$ cat src/rtl/shift_right_seq.sv
// Multi-pass lane shifter: runs a 10-lane x 5-bit word through one shift_right
// instance, up to 4 lanes per cycle, to reach any shift from 0 to 10 lanes.

module shift_right #(
    parameter int LANES    = 10,
    parameter int LANE_W   = 5,
    parameter int MAX_STEP = 4
) (
    input  logic [LANES*LANE_W-1:0] in,
    input  logic [LANE_W-1:0]       fill,
    input  logic [2:0]              shift,
    output logic [LANES*LANE_W-1:0] out,
    output logic                    out_valid
);

    assign out_valid = (shift <= 3'(MAX_STEP));

    genvar gi, gj;
    generate
        for (gi = 0; gi < LANES; gi++) begin : g_lane
            logic [LANE_W-1:0] cand [MAX_STEP+1];
            logic [LANE_W-1:0] lane_res;

            // cand[s] is what this lane becomes for a shift of s lanes
            for (gj = 0; gj <= MAX_STEP; gj++) begin : g_cand
                if (gi + gj < LANES) begin : g_src
                    assign cand[gj] = in[(gi+gj)*LANE_W +: LANE_W];
                end else begin : g_fill
                    assign cand[gj] = fill;
                end
            end

            always_comb begin
                lane_res = fill;
                if (shift <= 3'(MAX_STEP)) begin
                    lane_res = cand[shift];
                end
            end

            assign out[gi*LANE_W +: LANE_W] = lane_res;
        end
    endgenerate

endmodule

module shift_right_seq (
    input  logic        clk,
    input  logic        rst_n,
    input  logic        in_valid,
    output logic        in_ready,
    input  logic [49:0] in_data,
    input  logic [3:0]  in_amount,
    input  logic [4:0]  in_fill,
    output logic        out_valid,
    input  logic        out_ready,
    output logic [49:0] out_data,
    output logic        out_sat,
    output logic [2:0]  out_passes,
    output logic        busy
);

    localparam int LANES    = 10;
    localparam int LANE_W   = 5;
    localparam int MAX_STEP = 4;

    typedef enum logic [1:0] {
        IDLE  = 2'd0,
        SHIFT = 2'd1,
        DONE  = 2'd2
    } state_t;

    state_t                    state_q, state_d;
    logic [LANES*LANE_W-1:0]   data_q, data_d;
    logic [LANE_W-1:0]         fill_q, fill_d;
    logic [3:0]                rem_q, rem_d;
    logic [2:0]                passes_q, passes_d;
    logic                      sat_q, sat_d;

    logic [3:0]                amt_clip;
    logic                      amt_over;
    logic [2:0]                step;
    logic [3:0]                rem_after;
    logic [LANES*LANE_W-1:0]   sh_out;
    logic                      sh_valid;
    logic                      load;

    assign amt_over  = (in_amount > 4'(LANES));
    assign amt_clip  = amt_over ? 4'(LANES) : in_amount;
    assign step      = (rem_q > 4'(MAX_STEP)) ? 3'(MAX_STEP) : rem_q[2:0];
    assign rem_after = rem_q - {1'b0, step};

    shift_right #(
        .LANES    (LANES),
        .LANE_W   (LANE_W),
        .MAX_STEP (MAX_STEP)
    ) u_shift (
        .in        (data_q),
        .fill      (fill_q),
        .shift     (step),
        .out       (sh_out),
        .out_valid (sh_valid)
    );

    // DONE hands off to the next request in the same cycle as the result handshake
    assign in_ready   = (state_q == IDLE) || ((state_q == DONE) && out_ready);
    assign out_valid  = (state_q == DONE);
    assign busy       = (state_q == SHIFT);
    assign out_data   = data_q;
    assign out_sat    = sat_q;
    assign out_passes = passes_q;

    always_comb begin
        state_d  = state_q;
        data_d   = data_q;
        fill_d   = fill_q;
        rem_d    = rem_q;
        passes_d = passes_q;
        sat_d    = sat_q;
        load     = 1'b0;

        case (state_q)
            IDLE: begin
                load = in_valid;
            end
            SHIFT: begin
                data_d   = sh_out;
                rem_d    = rem_after;
                passes_d = passes_q + 3'd1;
                if (rem_after == 4'd0) begin
                    state_d = DONE;
                end
            end
            DONE: begin
                if (out_ready) begin
                    if (in_valid) begin
                        load = 1'b1;
                    end else begin
                        state_d = IDLE;
                    end
                end
            end
            default: begin
                state_d = IDLE;
            end
        endcase

        if (load) begin
            data_d   = in_data;
            fill_d   = in_fill;
            rem_d    = amt_clip;
            sat_d    = amt_over;
            passes_d = 3'd0;
            state_d  = (amt_clip == 4'd0) ? DONE : SHIFT;
        end
    end

    always_ff @(posedge clk or negedge rst_n) begin
        if (!rst_n) begin
            state_q  <= IDLE;
            data_q   <= '0;
            fill_q   <= '0;
            rem_q    <= '0;
            passes_q <= '0;
            sat_q    <= 1'b0;
        end else begin
            state_q  <= state_d;
            data_q   <= data_d;
            fill_q   <= fill_d;
            rem_q    <= rem_d;
            passes_q <= passes_d;
            sat_q    <= sat_d;
        end
    end

    // Each pass must stay within the shifter's legal range
    a_pass_legal: assert property (@(posedge clk) disable iff (!rst_n)
        (state_q == SHIFT) |-> sh_valid);

endmodule

$ cat config.mk
export PLATFORM = ihp-sg13g2
export DESIGN_NAME = shift_right_seq
export DESIGN_NICKNAME = d
export VERILOG_FILES = /design/src/rtl/shift_right_seq.sv
export SDC_FILE = /design/constraint.sdc
export NUM_CORES = 1
export LEC_CHECK = 0
export ABC_AREA = 1
export ABC_CLOCK_PERIOD_IN_PS = 1260
export BUFFER_PORTS_ARGS = -buffer_cell sg13g2_buf_2
export CORE_MARGIN = 25
export CORE_UTILIZATION = 56
export DETAILED_ROUTE_END_ITERATION = 16
export PLACE_DENSITY = 0.86
export REMOVE_ABC_BUFFERS = 1
export SETUP_SLACK_MARGIN = 0.4
export SLEW_MARGIN = 25
export SYNTH_ARGS = -nofsm -noshare
export SYNTH_HDL_FRONTEND = slang
export SYNTH_SLANG_ARGS = --single-unit
$ cat constraint.sdc
create_clock -name clk -period 1.26 [get_ports clk]
set_input_delay 0.189 -clock clk [delete_from_list [all_inputs] [get_ports clk]]
set_output_delay 0.189 -clock clk [all_outputs]
set_load 0.05 [all_outputs]
# After elaboration in Yosys (flattened, before gate mapping)
# Index checks and enable logic that the tools add are counted.
dict set report totals {
  ff_bits 65
  in_bits 63
  output_inout_bits 57
  wordCells 83
}
dict set report classes {
  n_addsub 2
  magnitude_cmp 4
  n_eq_ne 6
  muxes 57
  bitwise 1
  n_reduce_logical 7
}
# cell count
set ops {}
lappend ops {{$bmux W5 S3} 10}
lappend ops {{$mux W5} 30}
lappend ops {{$mux W50} 2}
lappend ops {{$mux W4} 3}
lappend ops {{$mux W2} 5}
lappend ops {{$mux W3} 3}
lappend ops {{$logic_not A4 Y1} 2}
lappend ops {{$ne A3 B1 Y1 const B} 2}
lappend ops {{$pmux W2 S3} 1}
lappend ops {{$ge A4 B4 Y1 const B} 1}
lappend ops {{$gt A4 B3 Y1 const B} 1}
lappend ops {{$gt A4 B4 Y1 const B} 1}
lappend ops {{$not A3 Y4} 1}
lappend ops {{$reduce_and A4 Y1} 1}
lappend ops {{$sub A4 B3 Y4} 1}
lappend ops {{$add A3 B1 Y3 const B} 1}
lappend ops {{$le A3 B3 Y1 const B} 1}
lappend ops {{$ne A3 B2 Y1 const B} 1}
lappend ops {{$eq A2 B1 Y1 const B} 1}
lappend ops {{$eq A2 B2 Y1 const B} 1}
lappend ops {{$logic_not A2 Y1} 1}
lappend ops {{$mux W1} 2}
lappend ops {{$ne A2 B2 Y1 const B} 1}
lappend ops {{$pmux W1 S2} 1}
lappend ops {{other kinds (3)} 3}

# Logic depth before layout (Yosys ltp)
# Gate-level depths: netlist of run 1.
dict set report logic_depth {
  depth_word 9
  mapped_depth 10
  depth_no_buf 8
}

# Cells and area by module
# From an unflattened synthesis of run 1, not the netlist that was laid out.
dict set report hier_totals {
  hier_cells 680
  area_unflattened_um2 8440.6
}
# module instances cells_per_inst area_each_um2 seq_area_each_um2
set by_module_without_submodules {}
lappend by_module_without_submodules {shift_right_seq 1 307 5254.5 3184.3}
lappend by_module_without_submodules {shift_right 1 373 3186.1 0.0}

# Least setup slack after synthesis of run 1
# No wires, ideal clock.
dict set report synth_path {
  path_kind {register to register}
  start {register state_q[0]}
  end {register data_q[10] (netlist: out_data[10])}
  setup_time_ns 0.118
  arrival_ns 0.842
  required_time_ns 1.142
  path_slack_ns 0.300
  path_stages_with_launch 11
  path_buffers 2
  synth_period_minus_slack_ns 0.960
  path_cell_list {dfrbpq_1 -> inv_2 -> nor2_2 -> buf_4 -> inv_4 -> nand2_2 -> inv_4 -> buf_4 -> a21oi_1 -> nand2_2 -> nand2_2}
}
dict set report synth_between {
  word_cells_on_any_way 6
  cone_classes {2 x eq/ne; 2 x mux; 2 x reduce/logical}
}
# item line_no
set synth_lines {}
lappend synth_lines {{from (decl)} 72} ;# state_t state_q, state_d;
lappend synth_lines {{from (signal assigned)} 166} ;# state_q <= state_d;
lappend synth_lines {{$eq A2 B1 Y1} n/a}
lappend synth_lines {{named net busy} 59} ;# output logic busy
lappend synth_lines {{$reduce_bool A2 Y1 (no line)} n/a}
lappend synth_lines {{to (signal assigned)} 167} ;# data_q <= data_d;
lappend synth_lines {{to (decl)} 73} ;# logic [LANES*LANE_W-1:0] data_q, data_d;
# The timed path passes the listed nets, and every way through them passes these cells.
# A chain may end at the register's enable or synchronous reset.

# Final worst setup path of run 1
dict set report layout_path {
  start {register rem_q[3]}
  end {register data_q[12] (netlist: out_data[12])}
}
dict set report layout_between {
  elab_chain_cells 9
  word_cells_on_any_way 10
  cone_classes {2 x order compare; 7 x mux; 1 x bitwise}
}
# item line_no
set layout_lines {}
lappend layout_lines {{from (decl)} 75} ;# logic [3:0] rem_q, rem_d;
lappend layout_lines {{from (signal assigned)} 169} ;# rem_q <= rem_d;
lappend layout_lines {{$gt A4 B3 Y1 *} 89} ;# assign step = (rem_q > 4'(MAX_STEP)) ? 3'(MAX_STEP) : rem_q[2:0];
lappend layout_lines {{$mux W3 *} 89}
lappend layout_lines {{$not A3 Y4 (not written as such)} 36} ;# lane_res = cand[shift];
lappend layout_lines {{$bmux W5 S3} 36}
lappend layout_lines {{$mux W5 (not written as such) (2 in series)} 36}
lappend layout_lines {{$mux W5 *} 35} ;# if (shift <= 3'(MAX_STEP)) begin
lappend layout_lines {{$mux W50 *} 121} ;# case (state_q)
lappend layout_lines {{$mux W50 *} 147} ;# if (load) begin
# Every way passes the cells marked *; elsewhere a longest branch is shown, timed or not. The select of a mux whose other input is x is not followed.

==> results of run 1 <==
[critical path, stage by stage (launching register included)]
cell and delay [ps]:
dfrbpq_2 200, nor2_2 120, buf_8 110, buf_8 90
buf_4 120, nand3_1 140, nand3_1 100, nand3_1 160
nand2_2 70, nand2_2 60
[sequential cells by signal, indices dropped and copies added, names as in the netlist]
signal      cells
fill_q          5
out_data       50
out_passes      3
out_sat         1
rem_q           4
state_q         2
[cell usage after synthesis]
master,n,share of area
nand3_1,164,0.16
nand2_1,107,0.086
inv_1,97,0.058
a21oi_1,67,0.067
nor2_1,66,0.053
dfrbpq_1,65,0.35
nand2_2,64,0.077
o21ai_1,28,0.028
buf_4,17,0.027
buf_8,16,0.042
buf_2,14,0.014
a22oi_1,10,0.012
nor2_2,5,0.0060
buf_1,3,0.0024
inv_2,3,0.0024
inv_4,2,0.0024
a21oi_2,1,0.0016
inv_8,1,0.0020
nand2b_1,1,0.0010
nor3_1,1,0.0010
nor3_2,1,0.0018
or4_1,1,0.0016
[power by group]
part / total (mW) / internal (mW) / switching [mW]
Sequential: 5.19 / 4.45 / 0.741
Clock: 1.74 / 0.995 / 0.748
Combinational: 13.3 / 6.00 / 7.35
Total: 20.3 / 11.4 / 8.84
[metrics by stage]
step           setup TNS (ps)  hold slack (ps)  power [mW]  cell area, um2  cells
2_1_floorplan          -45300              286        9.96            8300    684
3_3_place_gp                0              283        12.3           10200    902
3_5_place_dp                0              292        12.5           10200    902
4_1_cts                     0             21.9        17.5           13000    969
5_1_grt                  -268             13.5        21.0           14100   1039
6_report                -76.9             29.6        20.3           14100   1039
[cell families (layout without fill, tap and decap cells)]
logic type | count (synthesis) | in the layout | synth area share
compound gates | 106 | 106 | 0.109
buf+inv | 153 | 458 | 0.150
flops | 65 | 65 | 0.351
simple gates | 410 | 410 | 0.390
[repair_timing]
item / CTS / global route
setup endpoints to repair: 121 / 120
pin swaps: 51 / 61
resized for setup: 332 / 90
setup buffers: 35 / 70
[worst max path at each step]
stage                           start                       end  slack (ps)
2_1_floorplan  state_q[1]$_DFFE_PN0P_   out_data[0]$_DFFE_PN0P_       -1130
5_1_grt          rem_q[3]$_DFFE_PN0P_  out_data[38]$_DFFE_PN0P_         -70
6_report         rem_q[3]$_DFFE_PN0P_  out_data[12]$_DFFE_PN0P_         -30
3_3_place_gp     rem_q[3]$_DFFE_PN0P_  out_data[22]$_DFFE_PN0P_          80
3_5_place_dp     rem_q[3]$_DFFE_PN0P_   out_data[4]$_DFFE_PN0P_           3
4_1_cts          rem_q[2]$_DFFE_PN0P_   out_data[4]$_DFFE_PN0P_         170
[layout make-up]
cell class	count	area share
flip-flops and latches	65	0.233
clock buffers	17	0.0278
multi-input cells	516	0.340
repair buffers	323	0.349
inverters	103	0.0443
clock inverters	15	0.00579
[layer usage]
metal / routed length, um / part of all wire / vias up
Metal1: - / - / 3019
Metal2: 15600 / 0.42 / 3422
Metal3: 13400 / 0.36 / 990
Metal4: 7730 / 0.21 / 34
Metal5: 125 / 0.0034 / -
==> results.py, run 1 <==
metrics = {
    "placed_design": {
        "place_ws_ps": 2.84,
        "gp_congestion": 0.524,
        "portBuffers": 119,
        "dpl.hpwl_um": 17400,
    },
    "layout": {
        "n_fill_cell": 386,
        "multiInputGateArea_um2": 4790,
        "final_cell_mix": "nand3_1 (164), buf_8 (127), inv_1 (112)",
        "drive_gt1_frac": 0.427,
        "final_common_cell": "nand3_1",
        "nets": 1089,
        "fin_util": 0.892,
        "diodes": 0,
        "area_delta_synth_final_pct": 55.3,
        "seqCellArea_um2": 3290,
    },
    "timing": {
        "fin_ws_ps": -29.4,
        "post-route-period-util": 1.02,
        "drv_slew": 0,
        "rsz0062_at_grt": "true",
        "drv_fanout": 1,
        "setup-violations-final": 4,
        "slew_headroom": 0.871,
        "tightestPinTransition_ps": 324,
        "skew_ps": 6.19,
        "max_freq_ghz": 0.776,
        "finalHoldViolations": 0,
        "min_period_ps": 1290,
    },
    "run_status": {
        "status": "finished with violations",
        "violations": "fanout limit, setup timing",
    },
    "drt": {
        "vias_per_cell": 7.18,
        "wl_per_cell_um": 35.4,
        "drc": 0,
        "vias": 7465,
        "final_antenna_net_count": 0,
        "dr.pass1.iters": 5,
        "totalWireLength_um": 36800,
        "drtIter0Drc": 1141,
    },
    "global_route": {
        "use_metal3": 0.167,
        "grt_max_degree": 17,
        "grt-ovfl-total": 0,
        "grt_pass1_vias": 6186,
        "use_metal2": 0.325,
        "use_metal4": 0.0223,
        "grt.busiest_layer": "Metal2",
        "grt_usage": 0.123,
        "antenna_found_initial": 0,
        "grt_pass1_wl_um": 44200,
    },
    "clock_network": {
        "cts_hold_buf": 0,
        "clk_path_buf_depth": 2,
        "cts.root.buffer_cell": "buf_4",
        "path_clk_slew_ps": 40,
        "h-tree-depth": 4,
        "cts_buffers": 17,
        "cts_tree": "done",
        "clock-sinks": 65,
        "clock_latency_ps": 350,
    },
    "critical_path": {
        "start_kind": "register",
        "crit_type": "reg2reg",
        "critPathMaxFanout": 8,
        "r2r_cells": 9,
        "rrSetupSlack_ps": -30,
        "crit_path_end_kind": "register",
        "rr_startpoint": "rem_q[3]$_DFFE_PN0P_",
        "cp.required_ps": 1490,
        "critPathArrivalTime_ps": 1520,
        "reg2reg_to": "out_data[12]$_DFFE_PN0P_",
    },
    "floorplan": {
        "dieArea_um2": 31400,
        "core_um2": 15800,
        "io-pin-count": 120,
        "initial_core_util": 0.574,
        "row_count": 33,
        "dieWidth_um": 177,
        "die_h_um": 177,
        "taps": 0,
    },
    "pwr": {
        "powerDensity_nw_per_um2": 1440,
        "p_leak_nw": 306,
        "peakVddDrop_mv": 28.3,
    },
    "job": {
        "timing.max_cap.violations": 0,
    },
    "synthesis": {
        "ys_warn_count": 1,
        "synth_cell_types": 22,
        "syn_area_um2": 9080,
        "syn_area_per_cell_um2": 12.4,
        "syn_inst": 734,
        "synth_seq_cells": 65,
        "seq_area_frac_synth": 0.351,
    },
    "worst_hold_path": {
        "min_from": "in_fill[2]",
        "min_path_type": "in2reg",
        "hold_end": "fill_q[2]$_DFFE_PN0P_",
        "whs_path_depth": 3,
    },
}
No activity file was read; power rests on OpenSTA's default activity.
==> run 2: changes to the inputs <==
--- a/config.mk
+++ b/config.mk
@@ -6,7 +6,7 @@
 export NUM_CORES = 1
 export LEC_CHECK = 0
 export ABC_AREA = 1
-export ABC_CLOCK_PERIOD_IN_PS = 1260
+export ABC_CLOCK_PERIOD_IN_PS = 1200
 export BUFFER_PORTS_ARGS = -buffer_cell sg13g2_buf_2
 export CORE_MARGIN = 25
 export CORE_UTILIZATION = 56
==> constraint.sdc (replaced) <==
create_clock -name clk -period 1.2 [get_ports clk]
set_input_delay 0.18 -clock clk [delete_from_list [all_inputs] [get_ports clk]]
set_output_delay 0.18 -clock clk [all_outputs]
set_load 0.05 [all_outputs]
==> run 2 against run 1 <==
Effect of this change: the run still ends with fanout limit, setup timing unresolved; sequential power grew 4%; via count rose by 3.4%; wire length up 9.2%; highest routed layer unchanged; global-route usage increased by 1.0 points; final cell count grew 2.1%.
==> results.py, run 2 (synthesized netlist as in run 1, its figures left out) <==
metrics = {
    "global_route": {
        "grt_pass1_vias": 6571,
        "antenna_found_initial": 0,
        "grt_pass1_wl_um": 47800,
        "grt-ovfl-total": 0,
        "grt_usage": 0.134,
        "grt_max_degree": 17,
    },
    "placed_design": {
        "dpl.hpwl_um": 17700,
        "place_area_um2": 10300,
        "dp.cells": 905,
        "portBuffers": 119,
        "gp_congestion": 0.536,
    },
    "timing": {
        "finalHoldViolations": 0,
        "slew_headroom": 0.889,
        "max_freq_ghz": 0.787,
        "drv_fanout": 1,
        "post-route-period-util": 1.06,
        "skew_ps": 6.98,
        "setup-violations-final": 17,
        "tightestPinTransition_ps": 279,
        "fin_ws_ps": -71.4,
        "drv_slew": 0,
        "timing.setup.tns_ps": -468,
        "rsz0062_at_grt": "true",
        "min_period_ps": 1270,
    },
    "layout": {
        "finalNonFillerCells": 1061,
        "nets": 1111,
        "largest_register_ff_count": 50,
        "drive_gt1_frac": 0.461,
        "area_delta_synth_final_pct": 63.6,
        "final_cell_mix": "nand3_1 (164), buf_8 (122), inv_1 (112)",
        "final_common_cell": "nand3_1",
        "design_area_um2": 14900,
        "diodes": 0,
    },
    "clock_network": {
        "clk_path_buf_depth": 2,
        "cts.root.buffer_cell": "buf_4",
        "cts_tree": "done",
        "cts_buffers": 17,
        "clock-sinks": 65,
        "h-tree-depth": 4,
        "clock_latency_ps": 350,
        "path_clk_slew_ps": 40,
    },
    "drt": {
        "wl_per_cell_um": 37.9,
        "drc": 0,
        "totalWireLength_um": 40200,
        "dr.pass1.iters": 5,
        "metal2_length_um": 16900,
        "vias": 7720,
        "drtIter0Drc": 1047,
        "wl_metal3_um": 15100,
        "wl_metal4_um": 7880,
        "vias_per_cell": 7.28,
        "final_antenna_net_count": 0,
    },
    "critical_path": {
        "max_stage_delay_ps": 210,
        "crit_type": "reg2reg",
        "cp.required_ps": 1400,
        "start_kind": "register",
        "crit_slowest_cell": "dfrbpq_2",
        "critPathMaxFanout": 7,
        "crit_path_end_kind": "register",
        "critPathArrivalTime_ps": 1470,
        "path_cells": "buf_2 -> nand2_2 -> nand3_1 -> nand2_2 -> inv_4 -> buf_16 -> buf_2 -> a22oi_1 -> o21ai_1",
    },
    "worst_hold_path": {
        "min_path_type": "in2reg",
    },
    "floorplan": {
        "die_h_um": 177,
        "dieWidth_um": 177,
        "dieArea_um2": 31400,
        "core_um2": 15800,
        "row_count": 33,
        "taps": 0,
        "initial_core_util": 0.574,
        "io-pin-count": 120,
    },
    "job": {
        "timing.max_cap.violations": 0,
    },
    "pwr": {
        "p_leak_nw": 292,
        "powerDensity_nw_per_um2": 1500,
        "peakVddDrop_mv": 93.9,
    },
    "run_status": {
        "violations": "fanout limit, setup timing",
        "status": "finished with violations",
    },
}
## run 2: cell types whose count changed in the layout (fill, tap and decap cells not counted), moves of 8 or more
cell | previous run | this run
a21oi_1 | 43 | 17
a21oi_2 | 25 | 51
buf_1 | 93 | 109
buf_16 | 14 | 27
nor2_1 | 54 | 46
nor2_2 | 17 | 25
## run 2: worst max-delay path: cells and delay by family, from the launching register on
family | cells | cell delay (ps)
buffers and inverters | 4 | 350
AOI/OAI and AO/OA | 2 | 280
and+or+nand+nor | 3 | 270
DFF | 1 | 210
## run 2: final timing paths
check / cells after the start / slack (ps) / from / end
worst max-delay path: 9 / -70 / state_q[1]$_DFFE_PN0P_ / out_data[42]$_DFFE_PN0P_
worst min-delay path: 3 / 50 / in_fill[3] / fill_q[3]$_DFFE_PN0P_
worst max register to register: 9 / -70 / state_q[1]$_DFFE_PN0P_ / out_data[42]$_DFFE_PN0P_
worst min register to register: 2 / 360 / out_data[36]$_DFFE_PN0P_ / out_data[36]$_DFFE_PN0P_
max in group asynchronous: 3 / 640 / rst_n / out_data[8]$_DFFE_PN0P_
min in group asynchronous: 1 / 130 / rst_n / out_data[27]$_DFFE_PN0P_
## run 2: report_power, final
group | internal (mW) | switching [mW]
clock network | 1.04 | 0.798
registers | 4.66 | 0.726
logic | 6.80 | 8.28
## run 2: per-layer routing
metal,part of all wire,GRT usage,vias to the layer above
Metal1,-,-,3073
Metal2,0.42,0.354,3555
Metal3,0.38,0.182,1038
Metal4,0.20,0.0210,54
Metal5,0.0082,0,-
## run 2: timing repair
item / 4_1_cts / 5_1_grt
setup buffers: 93 / 31
pin swaps: 43 / 70
hold buffers: 0 / 0
gates resized for setup: 366 / 99
endpoints found under the setup margin: 122 / 122
## run 2: final cells by class
class | count | area [um2]
clock buffer | 17 | 392
multi-input combinational | 516 | 4990
clock inverter | 15 | 81.6
inverter | 103 | 601
timing repair buffer | 345 | 5500
fill | 271 | 956
sequential | 65 | 3290
## run 2: per-stage QoR
stage | utilization | power, mW | hold slack [ps] | setup WS [ps]
CTS | 0.874 | 19.2 | 0.828 | 110
detailed placement | 0.654 | 13.4 | 286 | -86.3
global placement | 0.654 | 13.0 | 281 | 41.4
global route | 0.940 | 23.0 | 30.7 | -99.4
floorplan | - | 10.5 | 277 | -1190
finish | 0.940 | 22.3 | 50.9 | -71.4
==> run 3: changes to the inputs <==
--- a/config.mk
+++ b/config.mk
@@ -5,11 +5,10 @@
 export SDC_FILE = /design/constraint.sdc
 export NUM_CORES = 1
 export LEC_CHECK = 0
-export ABC_AREA = 1
 export ABC_CLOCK_PERIOD_IN_PS = 1200
 export BUFFER_PORTS_ARGS = -buffer_cell sg13g2_buf_2
 export CORE_MARGIN = 25
-export CORE_UTILIZATION = 56
+export CORE_UTILIZATION = 55
 export DETAILED_ROUTE_END_ITERATION = 16
 export PLACE_DENSITY = 0.86
 export REMOVE_ABC_BUFFERS = 1
==> run 3 against run 2 <==
Effect of this change: the flow still finishes with violations (fanout limit, setup timing); global-route usage rose by 0.14 points; clock skew fell by 2.2 ps; via count fell by 13%; final cell count fell by 21%; area after synthesis fell by 12%; synthesized cell count fell by 32%; non-clock buffer count rose by 17; maximum frequency fell by 2.1%; critical path depth fell by 2; wire length fell by 5.5%; flip-flop and latch count did not move; critical endpoint is now out_data[6]$_DFFE_PN0P_; largest power group unchanged; highest routed layer unchanged.
==> results.py, run 3 <==
metrics = {
    "run_status": {
        "status": "finished with violations",
        "violations": "fanout limit, setup timing",
    },
    "timing": {
        "post-route-period-util": 1.08,
        "min_period_ps": 1300,
        "drv_slew": 0,
        "max_freq_ghz": 0.770,
        "skew_ps": 4.76,
        "slew_headroom": 0.889,
        "setup-violations-final": 20,
        "tightestPinTransition_ps": 277,
        "rsz0062_at_grt": "true",
        "finalHoldViolations": 0,
        "fin_ws_ps": -99.0,
        "drv_fanout": 1,
    },
    "layout": {
        "n_fill_cell": 232,
        "drive_gt1_frac": 0.445,
        "final_common_cell": "buf_1",
        "multiInputGateArea_um2": 4250,
        "nets": 893,
        "diodes": 0,
        "design_area_um2": 13400,
        "area_delta_synth_final_pct": 67.8,
        "seqCellArea_um2": 3290,
        "final_cell_mix": "buf_1 (138), buf_8 (109), buf_2 (102)",
        "largest_register_ff_count": 50,
    },
    "floorplan": {
        "io-pin-count": 120,
        "row_count": 31,
        "taps": 0,
        "initial_core_util": 0.568,
        "die_h_um": 170,
        "dieWidth_um": 170,
        "dieArea_um2": 29000,
        "core_um2": 14000,
    },
    "drt": {
        "vias_per_cell": 7.99,
        "metal2_length_um": 15700,
        "drtIter0Drc": 1023,
        "highest_layer": "Metal5",
        "totalWireLength_um": 38000,
        "vias": 6739,
        "wl_metal3_um": 13900,
        "dr.pass1.iters": 4,
        "wl_per_cell_um": 45.1,
        "final_antenna_net_count": 0,
        "drc": 0,
        "wl_metal4_um": 8130,
    },
    "synthesis": {
        "syn_area_per_cell_um2": 16.0,
        "netlist_top_cells_count": "dfrbpq_1 (65), a21oi_1 (61), o21ai_1 (59), nand2_1 (51), mux2_1 (49)",
        "synth_top_cell_area_share": 0.400,
        "seq_area_frac_synth": 0.400,
        "syn_inst": 497,
        "syn_area_um2": 7960,
        "synth_seq_cells": 65,
        "ys_warn_count": 1,
        "yosysMostFrequentCell": "dfrbpq_1",
        "yosysTopAreaCell": "dfrbpq_1",
        "synth_cell_types": 30,
        "ys_top_cells_by_area": "dfrbpq_1 (40%), mux2_1 (11%), a21oi_1 (7.0%)",
        "ys.flop_type": "dfrbpq_1",
    },
    "pwr": {
        "p_leak_nw": 248,
        "peakVddDrop_mv": 25.9,
        "powerDensity_nw_per_um2": 1610,
        "total_power_mw": 21.6,
    },
    "placed_design": {
        "gp_congestion": 0.547,
        "portBuffers": 119,
        "place_area_um2": 9160,
        "dpl.hpwl_um": 16600,
    },
    "critical_path": {
        "crit_slowest_cell": "dfrbpq_2",
        "rrSetupSlack_ps": -100,
        "critPathMaxFanout": 6,
        "crit_type": "reg2reg",
        "path_cells": "nor2_2 -> buf_1 -> nand3_1 -> nand2b_2 -> buf_2 -> nand2_1 -> o21ai_1",
        "max_stage_delay_ps": 220,
        "start_kind": "register",
        "crit_path_end_kind": "register",
        "cp.required_ps": 1400,
        "r2r_cells": 7,
        "critPathArrivalTime_ps": 1500,
    },
    "clock_network": {
        "path_clk_slew_ps": 40,
        "clock_latency_ps": 350,
        "cts.root.buffer_cell": "buf_4",
        "cts_tree": "done",
        "clock-sinks": 65,
        "h-tree-depth": 4,
        "clk_path_buf_depth": 2,
        "cts_buffers": 17,
    },
    "global_route": {
        "grt_pass1_wl_um": 43600,
        "grt_pass1_vias": 5587,
        "grt_usage": 0.135,
        "grt_max_degree": 17,
        "antenna_found_initial": 0,
        "grt-ovfl-total": 0,
    },
    "job": {
        "timing.max_cap.violations": 0,
    },
    "worst_hold_path": {
        "whs_path_depth": 2,
        "min_path_type": "in2reg",
    },
}
## run 3: where the power goes
group / internal (mW) / switching [mW]
sequential: 4.58 / 0.924
combinational: 6.77 / 7.40
clock: 1.05 / 0.827
## run 3: logic make-up after synthesis
group,Yosys count,synth area share
AOI/OAI and AO/OA,189,0.242
xor gates and xnor gates,2,0.00365
buffers and inverters,57,0.102
DFF,65,0.400
muxes,49,0.112
and+or+nand+nor,135,0.140
## run 3: cell type report
cell class | instances | share of cell area
clock inverter | 15 | 0.00611
inverter | 9 | 0.00448
sequential | 65 | 0.246
multi-input combinational | 375 | 0.318
timing repair buffer | 362 | 0.395
clock buffer | 17 | 0.0293
## run 3: timing repair
item / 4_1_cts / 5_1_grt
setup endpoints to repair: 122 / 122
pin swaps: 24 / 48
hold buffers: 0 / 0
gates resized for setup: 293 / 109
setup buffers: 98 / 44
## run 3: final timing paths
path,start,end
max,rem_q[2]$_DFFE_PN0P_,out_data[6]$_DFFE_PN0P_
min,in_fill[4],fill_q[4]$_DFFE_PN0P_
max reg2reg,rem_q[2]$_DFFE_PN0P_,out_data[6]$_DFFE_PN0P_
min reg2reg,out_data[34]$_DFFE_PN0P_,out_data[34]$_DFFE_PN0P_
max in group asynchronous,rst_n,out_data[9]$_DFFE_PN0P_
min in group asynchronous,rst_n,out_data[43]$_DFFE_PN0P_
## run 3: per-stage QoR
step           setup slack (ps)  hold slack (ps)  cells  setup TNS (ps)  utilization
3_3_place_gp                118              271    669               0        0.654
2_1_floorplan              -690              276    449          -29520            -
3_5_place_dp               34.5              278    669               0        0.654
5_1_grt                    -168             3.68    843           -2220        0.954
4_1_cts                     151             19.2    799               0        0.859
6_report                  -99.0             26.5    843            -718        0.954
## run 3: layer usage
layer,vias up,global-route usage
Metal1,2530,-
Metal2,3155,0.351
Metal3,998,0.180
Metal4,56,0.0344
Metal5,-,0
## run 3: worst max-delay path: cells and delay by family (launching register included)
| family | cells | cell delay (ps) |
|---|---|---|
| AND/OR/NAND/NOR | 4 | 540 |
| buffers and inverters | 2 | 290 |
| flip-flops | 1 | 220 |
| AO/OA/AOI/OAI | 1 | 80 |
